[src/rtl/rc4_pkg.sv]
// Shared RC4 definitions: S-entry type, PRGA state encoding and default message length.
// Used by the KSA, PRGA and decryption stages.
package rc4_pkg;

    localparam int RC4_DATA_WIDTH = 8;
    localparam int RC4_MSG_DEP    = 32;

    typedef logic [RC4_DATA_WIDTH-1:0] s_byte_t;

    localparam logic [3:0] ST_IDLE   = 4'd0;
    localparam logic [3:0] ST_INC_I  = 4'd1;
    localparam logic [3:0] ST_RD_I   = 4'd2;
    localparam logic [3:0] ST_WAIT_I = 4'd3;
    localparam logic [3:0] ST_LAT_I  = 4'd4;
    localparam logic [3:0] ST_RD_J   = 4'd5;
    localparam logic [3:0] ST_WAIT_J = 4'd6;
    localparam logic [3:0] ST_LAT_J  = 4'd7;
    localparam logic [3:0] ST_WR_I   = 4'd8;
    localparam logic [3:0] ST_WR_J   = 4'd9;
    localparam logic [3:0] ST_AVAIL  = 4'd10;
    localparam logic [3:0] ST_DONE   = 4'd11;

    typedef enum logic [3:0] {
        PRGA_IDLE   = ST_IDLE,
        PRGA_INC_I  = ST_INC_I,
        PRGA_RD_I   = ST_RD_I,
        PRGA_WAIT_I = ST_WAIT_I,
        PRGA_LAT_I  = ST_LAT_I,
        PRGA_RD_J   = ST_RD_J,
        PRGA_WAIT_J = ST_WAIT_J,
        PRGA_LAT_J  = ST_LAT_J,
        PRGA_WR_I   = ST_WR_I,
        PRGA_WR_J   = ST_WR_J,
        PRGA_AVAIL  = ST_AVAIL,
        PRGA_DONE   = ST_DONE
    } prga_state_t;

endpackage

[src/rtl/prga_swap_fsm.sv]
// RC4 PRGA front end: advances i/j, swaps S[i]/S[j] in S-RAM and hands the pair downstream.
// Optional macro PRGA_STALL_CNT_EN adds the stall_cycles output (AVAIL cycles without consume).
module prga_swap_fsm
    import rc4_pkg::*;
#(
    parameter int MSG_DEP    = RC4_MSG_DEP,
    parameter int DATA_WIDTH = RC4_DATA_WIDTH
) (
    input  logic                          clk,
    input  logic                          reset,
    input  logic                          start,
    output logic [DATA_WIDTH-1:0]         s_addr,
    output logic [DATA_WIDTH-1:0]         s_wrdata,
    output logic                          s_wren,
    input  logic [DATA_WIDTH-1:0]         s_rddata,
    output logic                          mem_grant,
    output logic [DATA_WIDTH-1:0]         s_i,
    output logic [DATA_WIDTH-1:0]         s_j,
    output logic                          s_j_available,
    input  logic                          consume,
    output logic [$clog2(MSG_DEP):0]      byte_idx,
    output logic                          done
`ifdef PRGA_STALL_CNT_EN
    ,
    output logic [15:0]                   stall_cycles
`endif
);

    localparam int              KW     = $clog2(MSG_DEP) + 1;
    localparam logic [KW-1:0]   K_LAST = KW'(MSG_DEP);

    logic [3:0]            r_state;
    logic [3:0]            w_state_nxt;
    logic [DATA_WIDTH-1:0] r_i;
    logic [DATA_WIDTH-1:0] r_j;
    logic [DATA_WIDTH-1:0] r_si;
    logic [DATA_WIDTH-1:0] r_sj;
    logic [KW-1:0]         r_k;
    logic [KW-1:0]         w_k_inc;
    logic                  w_start_ok;

    logic [DATA_WIDTH-1:0] w_addr;
    logic [DATA_WIDTH-1:0] w_wrdata;
    logic                  w_wren;
    logic                  w_grant;
    logic [DATA_WIDTH-1:0] w_s_i;
    logic [DATA_WIDTH-1:0] w_s_j;
    logic                  w_avail;
    logic                  w_done;

    assign w_k_inc    = r_k + KW'(1);
    assign w_start_ok = start && ((r_state == ST_IDLE) || (r_state == ST_DONE));

    // Next-state logic for the swap sequence
    always_comb begin
        w_state_nxt = r_state;
        case (r_state)
            ST_IDLE:   if (start) w_state_nxt = ST_INC_I; else w_state_nxt = ST_IDLE;
            ST_INC_I:  w_state_nxt = ST_RD_I;
            ST_RD_I:   w_state_nxt = ST_WAIT_I;
            ST_WAIT_I: w_state_nxt = ST_LAT_I;
            ST_LAT_I:  w_state_nxt = ST_RD_J;
            ST_RD_J:   w_state_nxt = ST_WAIT_J;
            ST_WAIT_J: w_state_nxt = ST_LAT_J;
            ST_LAT_J:  w_state_nxt = ST_WR_I;
            ST_WR_I:   w_state_nxt = ST_WR_J;
            ST_WR_J:   w_state_nxt = ST_AVAIL;
            ST_AVAIL: begin
                if (consume) begin
                    if (w_k_inc == K_LAST) w_state_nxt = ST_DONE;
                    else                   w_state_nxt = ST_INC_I;
                end else begin
                    w_state_nxt = ST_AVAIL;
                end
            end
            ST_DONE:   if (start) w_state_nxt = ST_INC_I; else w_state_nxt = ST_DONE;
            default:   w_state_nxt = ST_IDLE;
        endcase
    end

    // State register and i/j/k/S datapath
    always_ff @(posedge clk) begin
        if (reset) begin
            r_state <= ST_IDLE;
            r_i     <= '0;
            r_j     <= '0;
            r_si    <= '0;
            r_sj    <= '0;
            r_k     <= '0;
        end else begin
            r_state <= w_state_nxt;
            case (r_state)
                ST_IDLE, ST_DONE: begin
                    if (start) begin
                        r_i <= '0;
                        r_j <= '0;
                        r_k <= '0;
                    end
                end
                ST_INC_I: r_i <= r_i + DATA_WIDTH'(1);
                ST_LAT_I: begin
                    r_si <= s_rddata;
                    r_j  <= r_j + s_rddata;
                end
                ST_LAT_J: r_sj <= s_rddata;
                ST_AVAIL: if (consume) r_k <= w_k_inc;
                default: ;
            endcase
        end
    end

    // Moore output decode; the read address is held through the wait and latch
    // cycles so a registered-output RAM still presents the right word when captured.
    always_comb begin
        w_addr   = '0;
        w_wrdata = '0;
        w_wren   = 1'b0;
        w_grant  = 1'b0;
        w_s_i    = '0;
        w_s_j    = '0;
        w_avail  = 1'b0;
        w_done   = 1'b0;
        case (r_state)
            ST_RD_I, ST_WAIT_I, ST_LAT_I: w_addr = r_i;
            ST_RD_J, ST_WAIT_J, ST_LAT_J: w_addr = r_j;
            ST_WR_I: begin
                w_addr   = r_i;
                w_wrdata = r_sj;
                w_wren   = 1'b1;
            end
            ST_WR_J: begin
                w_addr   = r_j;
                w_wrdata = r_si;
                w_wren   = 1'b1;
            end
            ST_AVAIL: begin
                w_s_i   = r_sj;
                w_s_j   = r_si;
                w_avail = 1'b1;
                w_grant = 1'b1;
            end
            ST_DONE: w_done = 1'b1;
            default: ;
        endcase
    end

    assign s_addr        = w_addr;
    assign s_wrdata      = w_wrdata;
    assign s_wren        = w_wren;
    assign mem_grant     = w_grant;
    assign s_i           = w_s_i;
    assign s_j           = w_s_j;
    assign s_j_available = w_avail;
    assign done          = w_done;
    assign byte_idx      = r_k;

`ifdef PRGA_STALL_CNT_EN
    logic [15:0] r_stall;

    // Saturating count of AVAIL cycles the downstream stage left unconsumed
    always_ff @(posedge clk) begin
        if (reset) begin
            r_stall <= 16'h0000;
        end else if (w_start_ok) begin
            r_stall <= 16'h0000;
        end else if ((r_state == ST_AVAIL) && !consume && (r_stall != 16'hFFFF)) begin
            r_stall <= r_stall + 16'h0001;
        end else begin
            r_stall <= r_stall;
        end
    end

    assign stall_cycles = r_stall;
`endif

endmodule

[config.mk]
export PLATFORM = ihp-sg13g2
export DESIGN_NAME = prga_swap_fsm
export DESIGN_NICKNAME = d
export VERILOG_FILES = /design/src/rtl/rc4_pkg.sv /design/src/rtl/prga_swap_fsm.sv
export SDC_FILE = /design/constraint.sdc
export NUM_CORES = 1
export LEC_CHECK = 0
export BUFFER_PORTS_ARGS = -buffer_cell sg13g2_buf_1
export CAP_MARGIN = 30
export CORE_MARGIN = 22
export CORE_UTILIZATION = 40
export CTS_CLUSTER_DIAMETER = 150
export CTS_CLUSTER_SIZE = 6
export DETAILED_ROUTE_END_ITERATION = 7
export PLACE_DENSITY = 0.64
export SLEW_MARGIN = 20
export SYNTH_ARGS = -nofsm -noshare
export SYNTH_HDL_FRONTEND = slang
export SYNTH_SLANG_ARGS = --single-unit
export TNS_END_PERCENT = 10
[constraint.sdc]
create_clock -name clk -period 1.6 [get_ports clk]
set_clock_uncertainty 0.2 [all_clocks]
set_input_delay 0.16 -clock clk [delete_from_list [all_inputs] [get_ports clk]]
set_output_delay 0.16 -clock clk [all_outputs]
set_load 0.02 [all_outputs]
[ihp-sg13g2_excerpts/config.mk]
# Some lines of ihp-sg13g2/config.mk
# A value set with ?= is a default, which the design's own settings replace.
export DONT_USE_CELLS += \
sg13g2_lgcp_1 \
sg13g2_sighold \
sg13g2_slgcp_1 \
sg13g2_dfrbp_2
export MIN_ROUTING_LAYER    ?= Metal2
export MAX_ROUTING_LAYER    ?= Metal5
[ihp-sg13g2_excerpts/tech.lef]
# Some lines of ihp-sg13g2/lef/sg13g2_tech.lef
LAYER Metal2
  TYPE ROUTING ;
  DIRECTION VERTICAL ;
  PITCH 0.48 ;
  WIDTH 0.20 ;
END Metal2
LAYER Metal3
  TYPE ROUTING ;
  DIRECTION HORIZONTAL ;
  PITCH 0.42 ;
  WIDTH 0.20 ;
END Metal3
LAYER Metal4
  TYPE ROUTING ;
  DIRECTION VERTICAL ;
  PITCH 0.48 ;
  WIDTH 0.20 ;
END Metal4
LAYER Metal5
  TYPE ROUTING ;
  DIRECTION HORIZONTAL ;
  PITCH 0.42 ;
  WIDTH 0.20 ;
END Metal5
# Some lines of ihp-sg13g2/lef/sg13g2_stdcell.lef
SITE CoreSite
  CLASS CORE ;
  SIZE 0.48 BY 3.78 ;
END CoreSite
[ihp-sg13g2_excerpts/setRC.tcl]
# Some lines of ihp-sg13g2/setRC.tcl
# Resistance in kohm and capacitance in pF, per um of wire. Final timing uses extracted values instead.
set_layer_rc -layer Metal2 -resistance 2.53519E-03 -capacitance 1.69121E-04
set_layer_rc -layer Metal3 -resistance 1.54329E-03 -capacitance 1.82832E-04
set_layer_rc -layer Metal4 -resistance 6.31424E-04 -capacitance 1.66454E-04
set_layer_rc -layer Metal5 -resistance 6.84051E-04 -capacitance 8.57431E-05
set_wire_rc -signal -resistance 2.07259E-03 -capacitance 1.73072E-04
set_wire_rc -clock -resistance 2.48603E-03 -capacitance 1.44812E-04
[ihp-sg13g2_excerpts/cells.lib]
/* An excerpt, not the whole library; the values are those that the flow read. Cells: for some kinds
   of gate, the type with the most total area after synthesis (run 1). It also covers part of the
   worst setup path after layout (run 1). Delay tables are given for some arcs of that path, cut to
   the rows and columns near its slews and loads. Where several tables fit an arc's edges, the
   slowest sets its delay; tables that set no delay on this path are left out. Further tables are
   examples, with their first few index points only. Other cells, attributes and tables are omitted.
   */
/* ihp-sg13g2/lib/sg13g2_stdcell_typ_1p20V_25C.lib */
library (sg13g2_stdcell_typ_1p20V_25C) {
  delay_model : table_lookup;
  capacitive_load_unit (1,pf);
  leakage_power_unit : "1pW";
  time_unit : "1ns";
  voltage_unit : "1V";
  nom_temperature : 25;
  nom_voltage : 1.2;
  operating_conditions (sg13g2_stdcell_typ_1p20V_25C) {
    process : 1;
    temperature : 25;
    voltage : 1.2;
  }
  lu_table_template (TIMING_DELAY_7x7ds1) {
    variable_1 : input_net_transition;
    variable_2 : total_output_net_capacitance;
  }
  power_lut_template (passive_POWER_7x1ds1) {
    variable_1 : input_transition_time;
  }
  cell (sg13g2_a21oi_1) {
    area : 9.072;
    cell_leakage_power : 114.477;
    pin (Y) {
      direction : "output";
      function : "!((A1*A2)+B1)";
    }
    pin (A1) {
      direction : "input";
      capacitance : 0.00301392;
    }
    pin (A2) {
      direction : "input";
      capacitance : 0.00304949;
    }
    pin (B1) {
      direction : "input";
      capacitance : 0.00287829;
    }
  }
  cell (sg13g2_a22oi_1) {
    area : 10.8486;
    pin (Y) {
      direction : "output";
      function : "!((A1*A2)+(B1*B2))";
      timing () {
        related_pin : "A1";
        timing_sense : negative_unate;
        timing_type : combinational;
        when : "(A2 * B1)";
        cell_fall (TIMING_DELAY_7x7ds1) {
          index_1 ("0.0186, 0.0966");
          index_2 ("0.001, 0.0234, 0.039");
          values ( \
            "0.0444888, 0.13967, 0.203851", \
            "0.0760862, 0.181709, 0.246306" \
          );
        }
      }
    }
    pin (A1) {
      direction : "input";
      capacitance : 0.00310361;
    }
    pin (A2) {
      direction : "input";
      capacitance : 0.00309569;
    }
    pin (B1) {
      direction : "input";
      capacitance : 0.00303787;
    }
    pin (B2) {
      direction : "input";
      capacitance : 0.00301539;
    }
  }
  cell (sg13g2_and2_1) {
    area : 9.072;
    cell_leakage_power : 137.61;
    pin (X) {
      direction : "output";
      function : "(A*B)";
    }
    pin (A) {
      direction : "input";
      capacitance : 0.00254256;
    }
    pin (B) {
      direction : "input";
      capacitance : 0.00253612;
    }
  }
  cell (sg13g2_buf_2) {
    area : 9.072;
    pin (X) {
      direction : "output";
      function : "A";
      timing () {
        related_pin : "A";
        timing_sense : positive_unate;
        timing_type : combinational;
        cell_rise (TIMING_DELAY_7x7ds1) {
          index_1 ("0.0186, 0.0966");
          index_2 ("0.001, 0.0468");
          values ( \
            "0.0560683, 0.126202", \
            "0.0935084, 0.164723" \
          );
        }
      }
    }
    pin (A) {
      direction : "input";
      capacitance : 0.00261926;
    }
  }
  cell (sg13g2_dfrbpq_1) {
    area : 48.9888;
    cell_leakage_power : 510.516;
    pin (Q) {
      direction : "output";
      function : "IQ";
      timing () {
        related_pin : "CLK";
        timing_sense : non_unate;
        timing_type : rising_edge;
        cell_rise (TIMING_DELAY_7x7ds1) {
          index_1 ("0.0186, 0.0966");
          index_2 ("0.001, 0.0234");
          values ( \
            "0.156312, 0.221556", \
            "0.193883, 0.259702" \
          );
        }
      }
    }
    pin (CLK) {
      direction : "input";
      capacitance : 0.00276968;
      internal_power () {
        rise_power (passive_POWER_7x1ds1) {
          index_1 ("0.0186, 0.0966, 0.174");
          values ( \
            "0.0110468, 0.0106605, 0.0106869" \
          );
        }
      }
    }
    pin (D) {
      direction : "input";
      capacitance : 0.00141962;
    }
    pin (RESET_B) {
      direction : "input";
      capacitance : 0.00508666;
    }
    ff (IQ,IQN) {
      clear : "RESET_B'";
      clocked_on : "CLK";
      next_state : "D";
    }
  }
  cell (sg13g2_inv_1) {
    area : 5.4432;
    pin (Y) {
      direction : "output";
      function : "!(A)";
      timing () {
        related_pin : "A";
        timing_sense : negative_unate;
        timing_type : combinational;
        cell_rise (TIMING_DELAY_7x7ds1) {
          index_1 ("0.0186, 0.0966");
          index_2 ("0.001, 0.0234");
          values ( \
            "0.0205647, 0.0848969", \
            "0.0398334, 0.127379" \
          );
        }
        cell_fall (TIMING_DELAY_7x7ds1) {
          index_1 ("0.0186, 0.0966, 0.174");
          index_2 ("0.001, 0.0234, 0.039");
          values ( \
            "0.0198838, 0.0721482, 0.106608", \
            "0.0396842, 0.11785, 0.155482", \
            "0.0504068, 0.151895, 0.196172" \
          );
        }
      }
    }
    pin (A) {
      direction : "input";
      capacitance : 0.00286745;
    }
  }
  cell (sg13g2_nand2_1) {
    area : 7.2576;
    cell_leakage_power : 81.2456;
    pin (Y) {
      direction : "output";
      function : "!(A*B)";
    }
    pin (A) {
      direction : "input";
      capacitance : 0.00288593;
    }
    pin (B) {
      direction : "input";
      capacitance : 0.00297812;
    }
  }
  cell (sg13g2_nand2_2) {
    area : 10.8864;
    pin (Y) {
      direction : "output";
      function : "!(A*B)";
      timing () {
        related_pin : "A";
        timing_sense : negative_unate;
        timing_type : combinational;
        cell_rise (TIMING_DELAY_7x7ds1) {
          index_1 ("0.0186, 0.0966");
          index_2 ("0.001, 0.0468");
          values ( \
            "0.0204448, 0.0866931", \
            "0.0389719, 0.129352" \
          );
        }
      }
    }
    pin (A) {
      direction : "input";
      capacitance : 0.00559162;
    }
    pin (B) {
      direction : "input";
      capacitance : 0.00571313;
    }
  }
  cell (sg13g2_nor2_1) {
    area : 7.2576;
    cell_leakage_power : 82.9235;
    pin (Y) {
      direction : "output";
      function : "!(A+B)";
      timing () {
        related_pin : "B";
        timing_sense : negative_unate;
        timing_type : combinational;
        cell_rise (TIMING_DELAY_7x7ds1) {
          index_1 ("0.0186, 0.0966");
          index_2 ("0.001, 0.0234");
          values ( \
            "0.0354437, 0.167884", \
            "0.0583183, 0.203188" \
          );
        }
      }
    }
    pin (A) {
      direction : "input";
      capacitance : 0.00304068;
    }
    pin (B) {
      direction : "input";
      capacitance : 0.00291906;
    }
  }
}
======== Word-level counts from Yosys, hierarchy flattened ========
Index checks and enable logic that the tools add are counted.
word-level totals
  input port bits ......................... 12
  logic and storage cells ................. 52
  register bits after elaboration ......... 42
cells by class
  add/subtract/negate cells ............... 3
  mux-type cells .......................... 18
  equality and inequality tests ........... 14
  reduce and logical (&&, ||, !) cells .... 11
operator list
  cell                                                                    number
  8-bit case mux with 2 select lines                                      4
  4-bit case mux with 12 select lines                                     1
  8-bit two-way mux                                                       3
  4-bit by 3-bit equality test with 1-bit output (second input constant)  4
  4-bit equality test (second input constant)                             4
  4-bit two-way mux                                                       3
  6-bit two-way mux                                                       2
  6-bit case mux with 2 select lines                                      1
  8-bit by 1-bit adder with 8-bit output (second input constant)          1
  8-bit adder                                                             1
  4-bit by 2-bit equality test with 1-bit output (second input constant)  2
  4-bit OR reduction                                                      2
  6-bit by 1-bit adder with 6-bit output (second input constant)          1
  6-bit equality test (second input constant)                             1
  2-bit nonzero test                                                      3
  4-bit by 1-bit equality test with 1-bit output (second input constant)  1
  4-bit zero test                                                         1
  1-bit two-way mux                                                       4
  2-bit inequality test (second input constant)                           2
  2-bit AND reduction                                                     2
  2-bit OR reduction                                                      2
  3-bit AND reduction                                                     1

======== Logic depth before layout (Yosys ltp) ========
Gate-level depths: netlist (run 1).
  depth after elaboration ................. 5
  depth in mapped cells ................... 8

======== Worst setup path before layout (run 1) ========
OpenSTA, ideal clock, no wires.
  path type ............................... register -> output
  start ................................... register r_state[3]
  end ..................................... output port s_addr[2]
  path buffers ............................ 2
  stages on the path, launching flop included .. 9
  setup slack ............................. 0.184 ns
  data required time ...................... 1.240 ns
  data arrival time ....................... 1.056 ns
  cell sequence ........................... dfrbpq_1 > buf_2 > nand2_1 > inv_1 > o21ai_1 > o21ai_1 > buf_1 > a22oi_1 > inv_1
between the ends
  word-level cells in the longest chain between the ends .. 3
  elaborated cells between the ends (all ways) .. 11
ends and longest elaborated chain
  what                                         RTL line              RTL
  start: declaration                           prga_swap_fsm.sv:32   logic [3:0] r_state;
  start signal: assignment                     prga_swap_fsm.sv:91   r_state <= w_state_nxt;
  4-bit equality test (tied with other cells)  prga_swap_fsm.sv:123  case (r_state)
  4-bit OR reduction (no source line)          n/a
  8-bit case mux with 2 select lines *         prga_swap_fsm.sv:123
  end: declaration                             prga_swap_fsm.sv:12   output logic [DATA_WIDTH-1:0] s_addr,
Mark *: on every way between the ends. The rest lies on a longest branch, timed or not.

======== Worst setup path in the final report (run 1) ========
  start ................................... register r_state[1]
  end ..................................... output port s_addr[5]
The elaborated chain is that of the path after synthesis.

======== The excerpt's cells in the synthesized netlist (run 1) ========
instances and area
  cell type         number  total area (µm²)
  dfrbpq_1          42      2,057.5
  a21oi_1           44      399.2
  nand2_1           51      370.1
  nor2_1            41      297.6
  and2_1            30      272.2
  a22oi_1           11      119.3
  inv_1             21      114.3
  buf_2             4       36.3
  nand2_2           1       10.9
  other types (22)  115     1,222.9
  all cells         360     4,900.3

======== Worst setup path after layout (run 1), arc by arc ========
With extracted wires. A load is pins plus wire; the timer also models wire resistance, so a delay can differ from the table's value at that load.
launch
  path type ............................... register -> output
  clock arrival at the launching flip-flop .. 0.2276 ns
arcs
  cell type  arc     transitions  wire delay to the input (ns)  input transition (ns)  fanout  load capacitance (pF)  arc delay (ns)
  dfrbpq_1   CLK->Q  rise->rise   0.0000                        0.0432                 3       0.0160                 0.2120
  buf_2      A->X    rise->rise   0.0002                        0.0733                 5       0.0244                 0.1185
  inv_1      A->Y    rise->fall   0.0004                        0.0605                 3       0.0129                 0.0654
  nor2_1     B->Y    fall->rise   0.0001                        0.0527                 2       0.0104                 0.1036
  nand2b_1   B->Y    rise->fall   0.0001                        0.1049                 1       0.0061                 0.0872
  nand2_2    A->Y    fall->rise   0.0000                        0.0555                 8       0.0358                 0.0879
  a22oi_1    A1->Y   rise->fall   0.0007                        0.0905                 1       0.0059                 0.0967
  inv_1      A->Y    fall->rise   0.0001                        0.0837                 1       0.0032                 0.0450
  buf_2      A->X    rise->rise   0.0000                        0.0341                 1       0.0222                 0.0960
at the end point
  data arrival time ....................... 1.1418 ns
  data required time ...................... 1.2400 ns
  setup slack ............................. 0.0982 ns

==> results.yml, run 1 <==
status:
  status: "finished, final reports clean"
worst_setup_path:
  critical_path_class: "register to primary output"
  r2r_cells: 7
  arrival_ns: 1.14
  required_ns: 1.24
  worstSetupEndpoint: "s_addr[5]"
  cp-start-kind: "register"
  regToRegSetupSlack_ns: 0.11
  r2r-end: "r_j[4]"
  crit_fanout: 8
  timing.rr.start: "r_j[0]"
  cp-startpoint: "r_state[1]"
  critPathCaptureType: "primary output"
global_routing:
  grt_pass1_vias: 2764
  antenna_found_initial: 0
  grt_max_degree: 9
  overflow: 0
  grt.total_usage_pct: 6.268
  grt_pass1_wl_mm: 17.09
route:
  num_vias: 2764
  metal3_length_mm: 4.792
  routed_wl_mm: 10.97
  initialDrtViolationCount: 110
  drc_errors: 0
  final_antenna_net_count: 0
  top_layer: "Metal4"
  wire_per_inst_um: 22.29
  firstDrtPassIters: 4
  dr_wl_metal4_um: 558
  metal2_length_mm: 5.615
  via_per_inst: 5.618
cts:
  cts_sinks: 42
  clkLatencyLatePin_ns: 0.23
  clkTransAtPathRegs_ns: 0.04
  cts-buffers-inserted: 9
  cts_tree: "built"
  cts_buffer_depth: 2
  ctsHtreeMaxLevel: 3
  cts_root_buf: "buf_4"
sta:
  rsz0062_at_grt: "yes"
  relSlewSlack_pct: 91.25
  period_needed_ns: 1.502
  fin_setup_tns_ns: 0
  finalHoldViolCount: 0
  drv_fanout: 0
  fmax_ghz: 0.6659
  finalCritPeriodShare_pct: 93.86
  slew_violations: 0
  max_slew.worst_pin.slew_ns: 0.2195
  finalSetupViolCount: 0
placed_design:
  numPortBuffers: 53
  gp_congestion: 0.5145
  place_area_sq_um: 5668
  dp_hpwl_mm: 8.625
die:
  die_w_um: 154.7
  coreArea_sq_um: 12100
  rows: 29
  die-area_sq_um: 23930
  dieHeight_um: 154.7
  ioPinCount: 54
  taps: 0
  start_util_pct: 40.49
synthesis:
  synth_area_sq_um: 4901
  syn_inst: 360
  synth_cell_type_count: 31
  ys_ff_latch: 42
  syn_area_per_cell_sq_um: 13.61
  synth-seq-area-share_pct: 41.99
  ys_warn_count: 1
hold_path:
  hold_class: "input port to register"
  min-delay-start: "start"
power:
  power.density_nw_per_um2: 350.9
  vdd_ir_drop_max_uv: 5092
  p_leak_nw: 398.0
final_layout:
  fin_util_pct: 49.81
  area_growth_pct: 22.99
  design_area_sq_um: 6027
  final_nets: 500
  drive_gt1_share_pct: 7.317
  antenna_cells: 0
run:
  timing.max_cap.violations: 0
==> worst max-delay path, stage by stage, from the launching register on <==
cell and delay [ns]:
dfrbpq_1 0.21, buf_2 0.12, inv_1 0.07, nor2_1 0.10, nand2b_1 0.09, nand2_2 0.09, a22oi_1 0.10, inv_1 0.05
buf_2 0.10
==> how the worst min path moves through the flow <==
| stage | endpoint | cells past startpoint |
|---|---|---|
| floorplan | r_si[0] | 2 |
| global placement | r_si[0] | 2 |
| detailed placement | r_sj[7] | 2 |
| CTS | r_sj[5] | 3 |
| global route | r_sj[5] | 3 |
| finish | r_state[0] | 4 |
==> routing by layer <==
metal   track usage [%]  up-vias
Metal1                -     1481
Metal2            15.95     1214
Metal3            9.751       69
Metal4           0.1349        0
Metal5                0        -
==> metrics by stage <==
step / setup slack [ns] / instances / total power (W) / hold slack [ns]
final: 0.09818 / 492 / 0.002115 / 0.02263
after global routing: -0.02120 / 492 / 0.002207 / 0.01182
after CTS: 0.01011 / 489 / 0.002131 / 0.009427
after detailed placement: 0.07168 / 468 / 0.001645 / 0.1058
after global placement: 0.1052 / 468 / 0.001643 / 0.09702
after floorplan: 0.1842 / 401 / 0.001584 / 0.06576
==> synthesized netlist by cell type <==
cell	number	area share, %
nand2_1	51	7.6
a21oi_1	44	8.1
dfrbpq_1	42	42
nor2_1	41	6.1
and2_1	30	5.6
inv_1	21	2.3
o21ai_1	21	3.9
nand3_1	15	2.8
buf_1	13	1.9
a22oi_1	11	2.4
nand4_1	8	1.8
xor2_1	8	2.4
nor3_1	7	1.3
a21o_1	6	1.6
and3_1	4	1.0
and4_1	4	1.2
buf_2	4	0.74
nor2b_1	4	0.74
nor4_1	4	0.89
a221oi_1	3	0.89
or2_1	3	0.56
buf_4	2	0.59
nand2b_1	2	0.37
nand3b_1	2	0.52
nor3_2	2	0.67
or3_1	2	0.52
xnor2_1	2	0.59
mux2_1	1	0.37
nand2_2	1	0.22
or4_1	1	0.30
tiehi	1	0.15
==> state kept, by name, indices dropped and copies added (netlist names) <==
signal    count
r_state       4
r_sj          8
r_j           8
r_i           8
byte_idx      6
r_si          8
==> final cells by class <==
class	count	area, sq um
Inverter	21	116.1
Clock buffer	9	130.6
Tie cell	42	304.8
Fill cell	746	6075
Clock inverter	6	32.66
Sequential cell	42	2061
Timing Repair Buffer	95	805.6
Multi-Input combinational cell	277	2576
==> cell families after synthesis <==
| group | synth area share [%] |
|---|---|
| simple gates | 32.03 |
| other cells | 0.1481 |
| mux | 0.3703 |
| compound gates | 16.91 |
| buf+inv | 5.591 |
| flops | 41.99 |
| xor+xnor | 2.962 |
==> report_power, final <==
group,switching (W),internal [W]
logic,0.000127,0.0000624
registers,0.0000141,0.00144
clock network,0.000255,0.000218
==> cells in the final DEF, fill, tap and decap left out, types with 2 or more instances in the layout <==
cell	synthesis	routed
buf_1	13	72
nand2_1	51	49
a21oi_1	44	44
tiehi	1	42
nor2_1	41	40
dfrbpq_1	42	40
and2_1	30	30
inv_1	21	26
o21ai_1	21	21
nand3_1	15	15
buf_2	4	13
buf_4	2	12
a22oi_1	11	11
nand4_1	8	8
xor2_1	8	8
nor3_1	7	7
a21o_1	6	6
dlygate4sd3_1	0	6
and4_1	4	4
nor4_1	4	4
and3_1	4	4
nor2b_1	4	3
nand2_2	1	3
or2_1	3	3
a221oi_1	3	3
nand2b_1	2	2
nor3_2	2	2
or3_1	2	2
xnor2_1	2	2
nand3b_1	2	2
dfrbpq_2	0	2
==> repair_timing <==
item	CTS	global route
endpoints found under the hold margin	11	0
setup buffers	0	3
pin swaps	0	6
resized for setup	7	19
endpoints found under the setup margin	19	21
hold buffers	6	0
Power figures use the tool's default switching activity.
==> inputs of run 2 (changes only) <==
--- a/config.mk
+++ b/config.mk
@@ -5,7 +5,7 @@
 export SDC_FILE = /design/constraint.sdc
 export NUM_CORES = 1
 export LEC_CHECK = 0
-export BUFFER_PORTS_ARGS = -buffer_cell sg13g2_buf_1
+export BUFFER_PORTS_ARGS = -buffer_cell sg13g2_buf_2
 export CAP_MARGIN = 30
 export CORE_MARGIN = 22
 export CORE_UTILIZATION = 40
==> run 2 against run 1 <==
Register-to-register slack lost 0.03 ns. Final cell count grew 1.6%. Core utilization grew 2.0 points. Fmax shrank 3.3%. Largest cell class unchanged. First-iteration DRC count grew 75%. Sequential power is essentially flat. Critical path depth is the same. Non-clock buffer count grew 8. Setup slack lost 0.051 ns. Critical path type unchanged.
==> results.yml, run 2 (synthesis gave the netlist of run 1 again) <==
worst_setup_path:
  critPathMostFrequentCell: "o21ai_1"
  critical_path_class: "register to primary output"
  arrival_ns: 1.19
  required_ns: 1.24
  r2r-end: "r_j[7]"
  r2r_cells: 8
  critPathCaptureType: "primary output"
  timing.rr.start: "r_state[3]"
  cp-start-kind: "register"
  crit_fanout: 8
  crit_path_max_incr_delay_ns: 0.23
  cp_slowest_cell: "dfrbpq_2"
  regToRegSetupSlack_ns: 0.08
  worstPathCellList: "buf_1, nor2b_2, o21ai_1, o21ai_1, buf_4, a22oi_1, inv_1, buf_2"
route:
  top_layer: "Metal4"
  metal3_length_mm: 4.718
  num_vias: 2826
  metal2_length_mm: 5.870
  wire_per_inst_um: 21.85
  firstDrtPassIters: 4
  via_per_inst: 5.652
  routed_wl_mm: 10.93
  drc_errors: 0
  final_antenna_net_count: 0
  initialDrtViolationCount: 193
  dr_wl_metal4_um: 337
power:
  vdd_ir_drop_max_uv: 4567
  p_leak_nw: 391.3
  power_w: 0.002136
  power.density_nw_per_um2: 340.8
cts:
  cts_sinks: 42
  clkTransAtPathRegs_ns: 0.05
  ctsHtreeMaxLevel: 3
  cts_buffer_depth: 2
  cts_tree: "built"
  cts_root_buf: "buf_4"
  clkLatencyLatePin_ns: 0.24
  cts-buffers-inserted: 9
sta:
  relSlewSlack_pct: 91.29
  fin_setup_tns_ns: 0
  finalSetupViolCount: 0
  finalHoldViolCount: 0
  rsz0062_at_grt: "yes"
  max_slew.worst_pin.slew_ns: 0.2184
  period_needed_ns: 1.552
  drv_fanout: 0
  finalCritPeriodShare_pct: 97.02
  slew_violations: 0
  fmax_ghz: 0.6442
final_layout:
  antenna_cells: 0
  fin_util_pct: 51.78
  final_cell_mix: "buf_2, nand2_1, a21oi_1, tiehi"
  area_growth_pct: 27.88
  design_area_sq_um: 6267
  final_common_cell: "buf_2"
  drive_gt1_share_pct: 16.40
  final_nets: 508
die:
  dieHeight_um: 154.7
  ioPinCount: 54
  rows: 29
  taps: 0
  die_w_um: 154.7
  die-area_sq_um: 23930
  start_util_pct: 40.49
  coreArea_sq_um: 12100
placed_design:
  gp_congestion: 0.5171
  place_area_sq_um: 5753
  numPortBuffers: 53
  dp_hpwl_mm: 8.512
global_routing:
  grt_pass1_vias: 2728
  antenna_found_initial: 0
  grt_max_degree: 9
  grt_pass1_wl_mm: 16.95
  grt.total_usage_pct: 6.205
  overflow: 0
hold_path:
  min_to: "r_state[0]"
  min_path_cells: 4
  min-delay-start: "start"
  hold_class: "input port to register"
status:
  status: "finished, final reports clean"
run:
  timing.max_cap.violations: 0
[run 2: cell type report]
cell class | instances | area, sq um
fillers | 721 | 5835
multi-input cells | 277 | 2580
flip-flops and latches | 42 | 2061
repair buffers | 103 | 1041
tie cells | 42 | 304.8
clock buffers | 9 | 130.6
inverters | 21 | 116.1
clock inverters | 6 | 32.66
[run 2: repair_timing]
item | in CTS | in global routing
hold buffers | 9 | 0
setup buffers | 0 | 10
gates resized for setup | 7 | 15
pin swaps | 0 | 6
hold endpoints to repair | 17 | 0
endpoints found under the setup margin | 21 | 21
[run 2: report_power, final]
part	internal, W	switching (W)
Sequential	0.00144	0.0000143
Clock	0.000218	0.000260
Combinational	0.0000731	0.000131
Total	0.00173	0.000405
[run 2: how the worst max path moves through the flow]
stage | start | endpoint | slack, ns
final | r_state[3] | s_addr[1] | 0.05
after global routing | r_state[3] | s_addr[1] | -0.06
after CTS | r_state[3] | s_addr[1] | 0.004
after detailed placement | s_rddata[4] | r_j[5] | 0.07
after global placement | s_rddata[4] | r_j[5] | 0.12
after floorplan | r_state[3] | s_addr[2] | 0.18
[run 2: critical path: cells and delay by family, from the launching register on]
kind | cells | cell delay (ns)
buffers and inverters | 4 | 0.39
flip-flops | 1 | 0.23
AO/OA/AOI/OAI | 3 | 0.25
AND/OR/NAND/NOR | 1 | 0.09
[run 2: layer usage]
layer | vias to the layer above | global-route usage, %
Metal1 | 1487 | -
Metal5 | - | 0
Metal4 | 0 | 0
Metal3 | 64 | 9.341
Metal2 | 1275 | 16.34
[run 2: per-stage QoR]
stage	hold WS [ns]	cells	setup slack, ns
after floorplan	0.06576	401	0.1842
after global routing	0.007606	500	-0.06447
final	0.01287	500	0.04761
after detailed placement	0.1033	466	0.07282
after global placement	0.09895	466	0.1190
after CTS	0.01438	490	0.003591
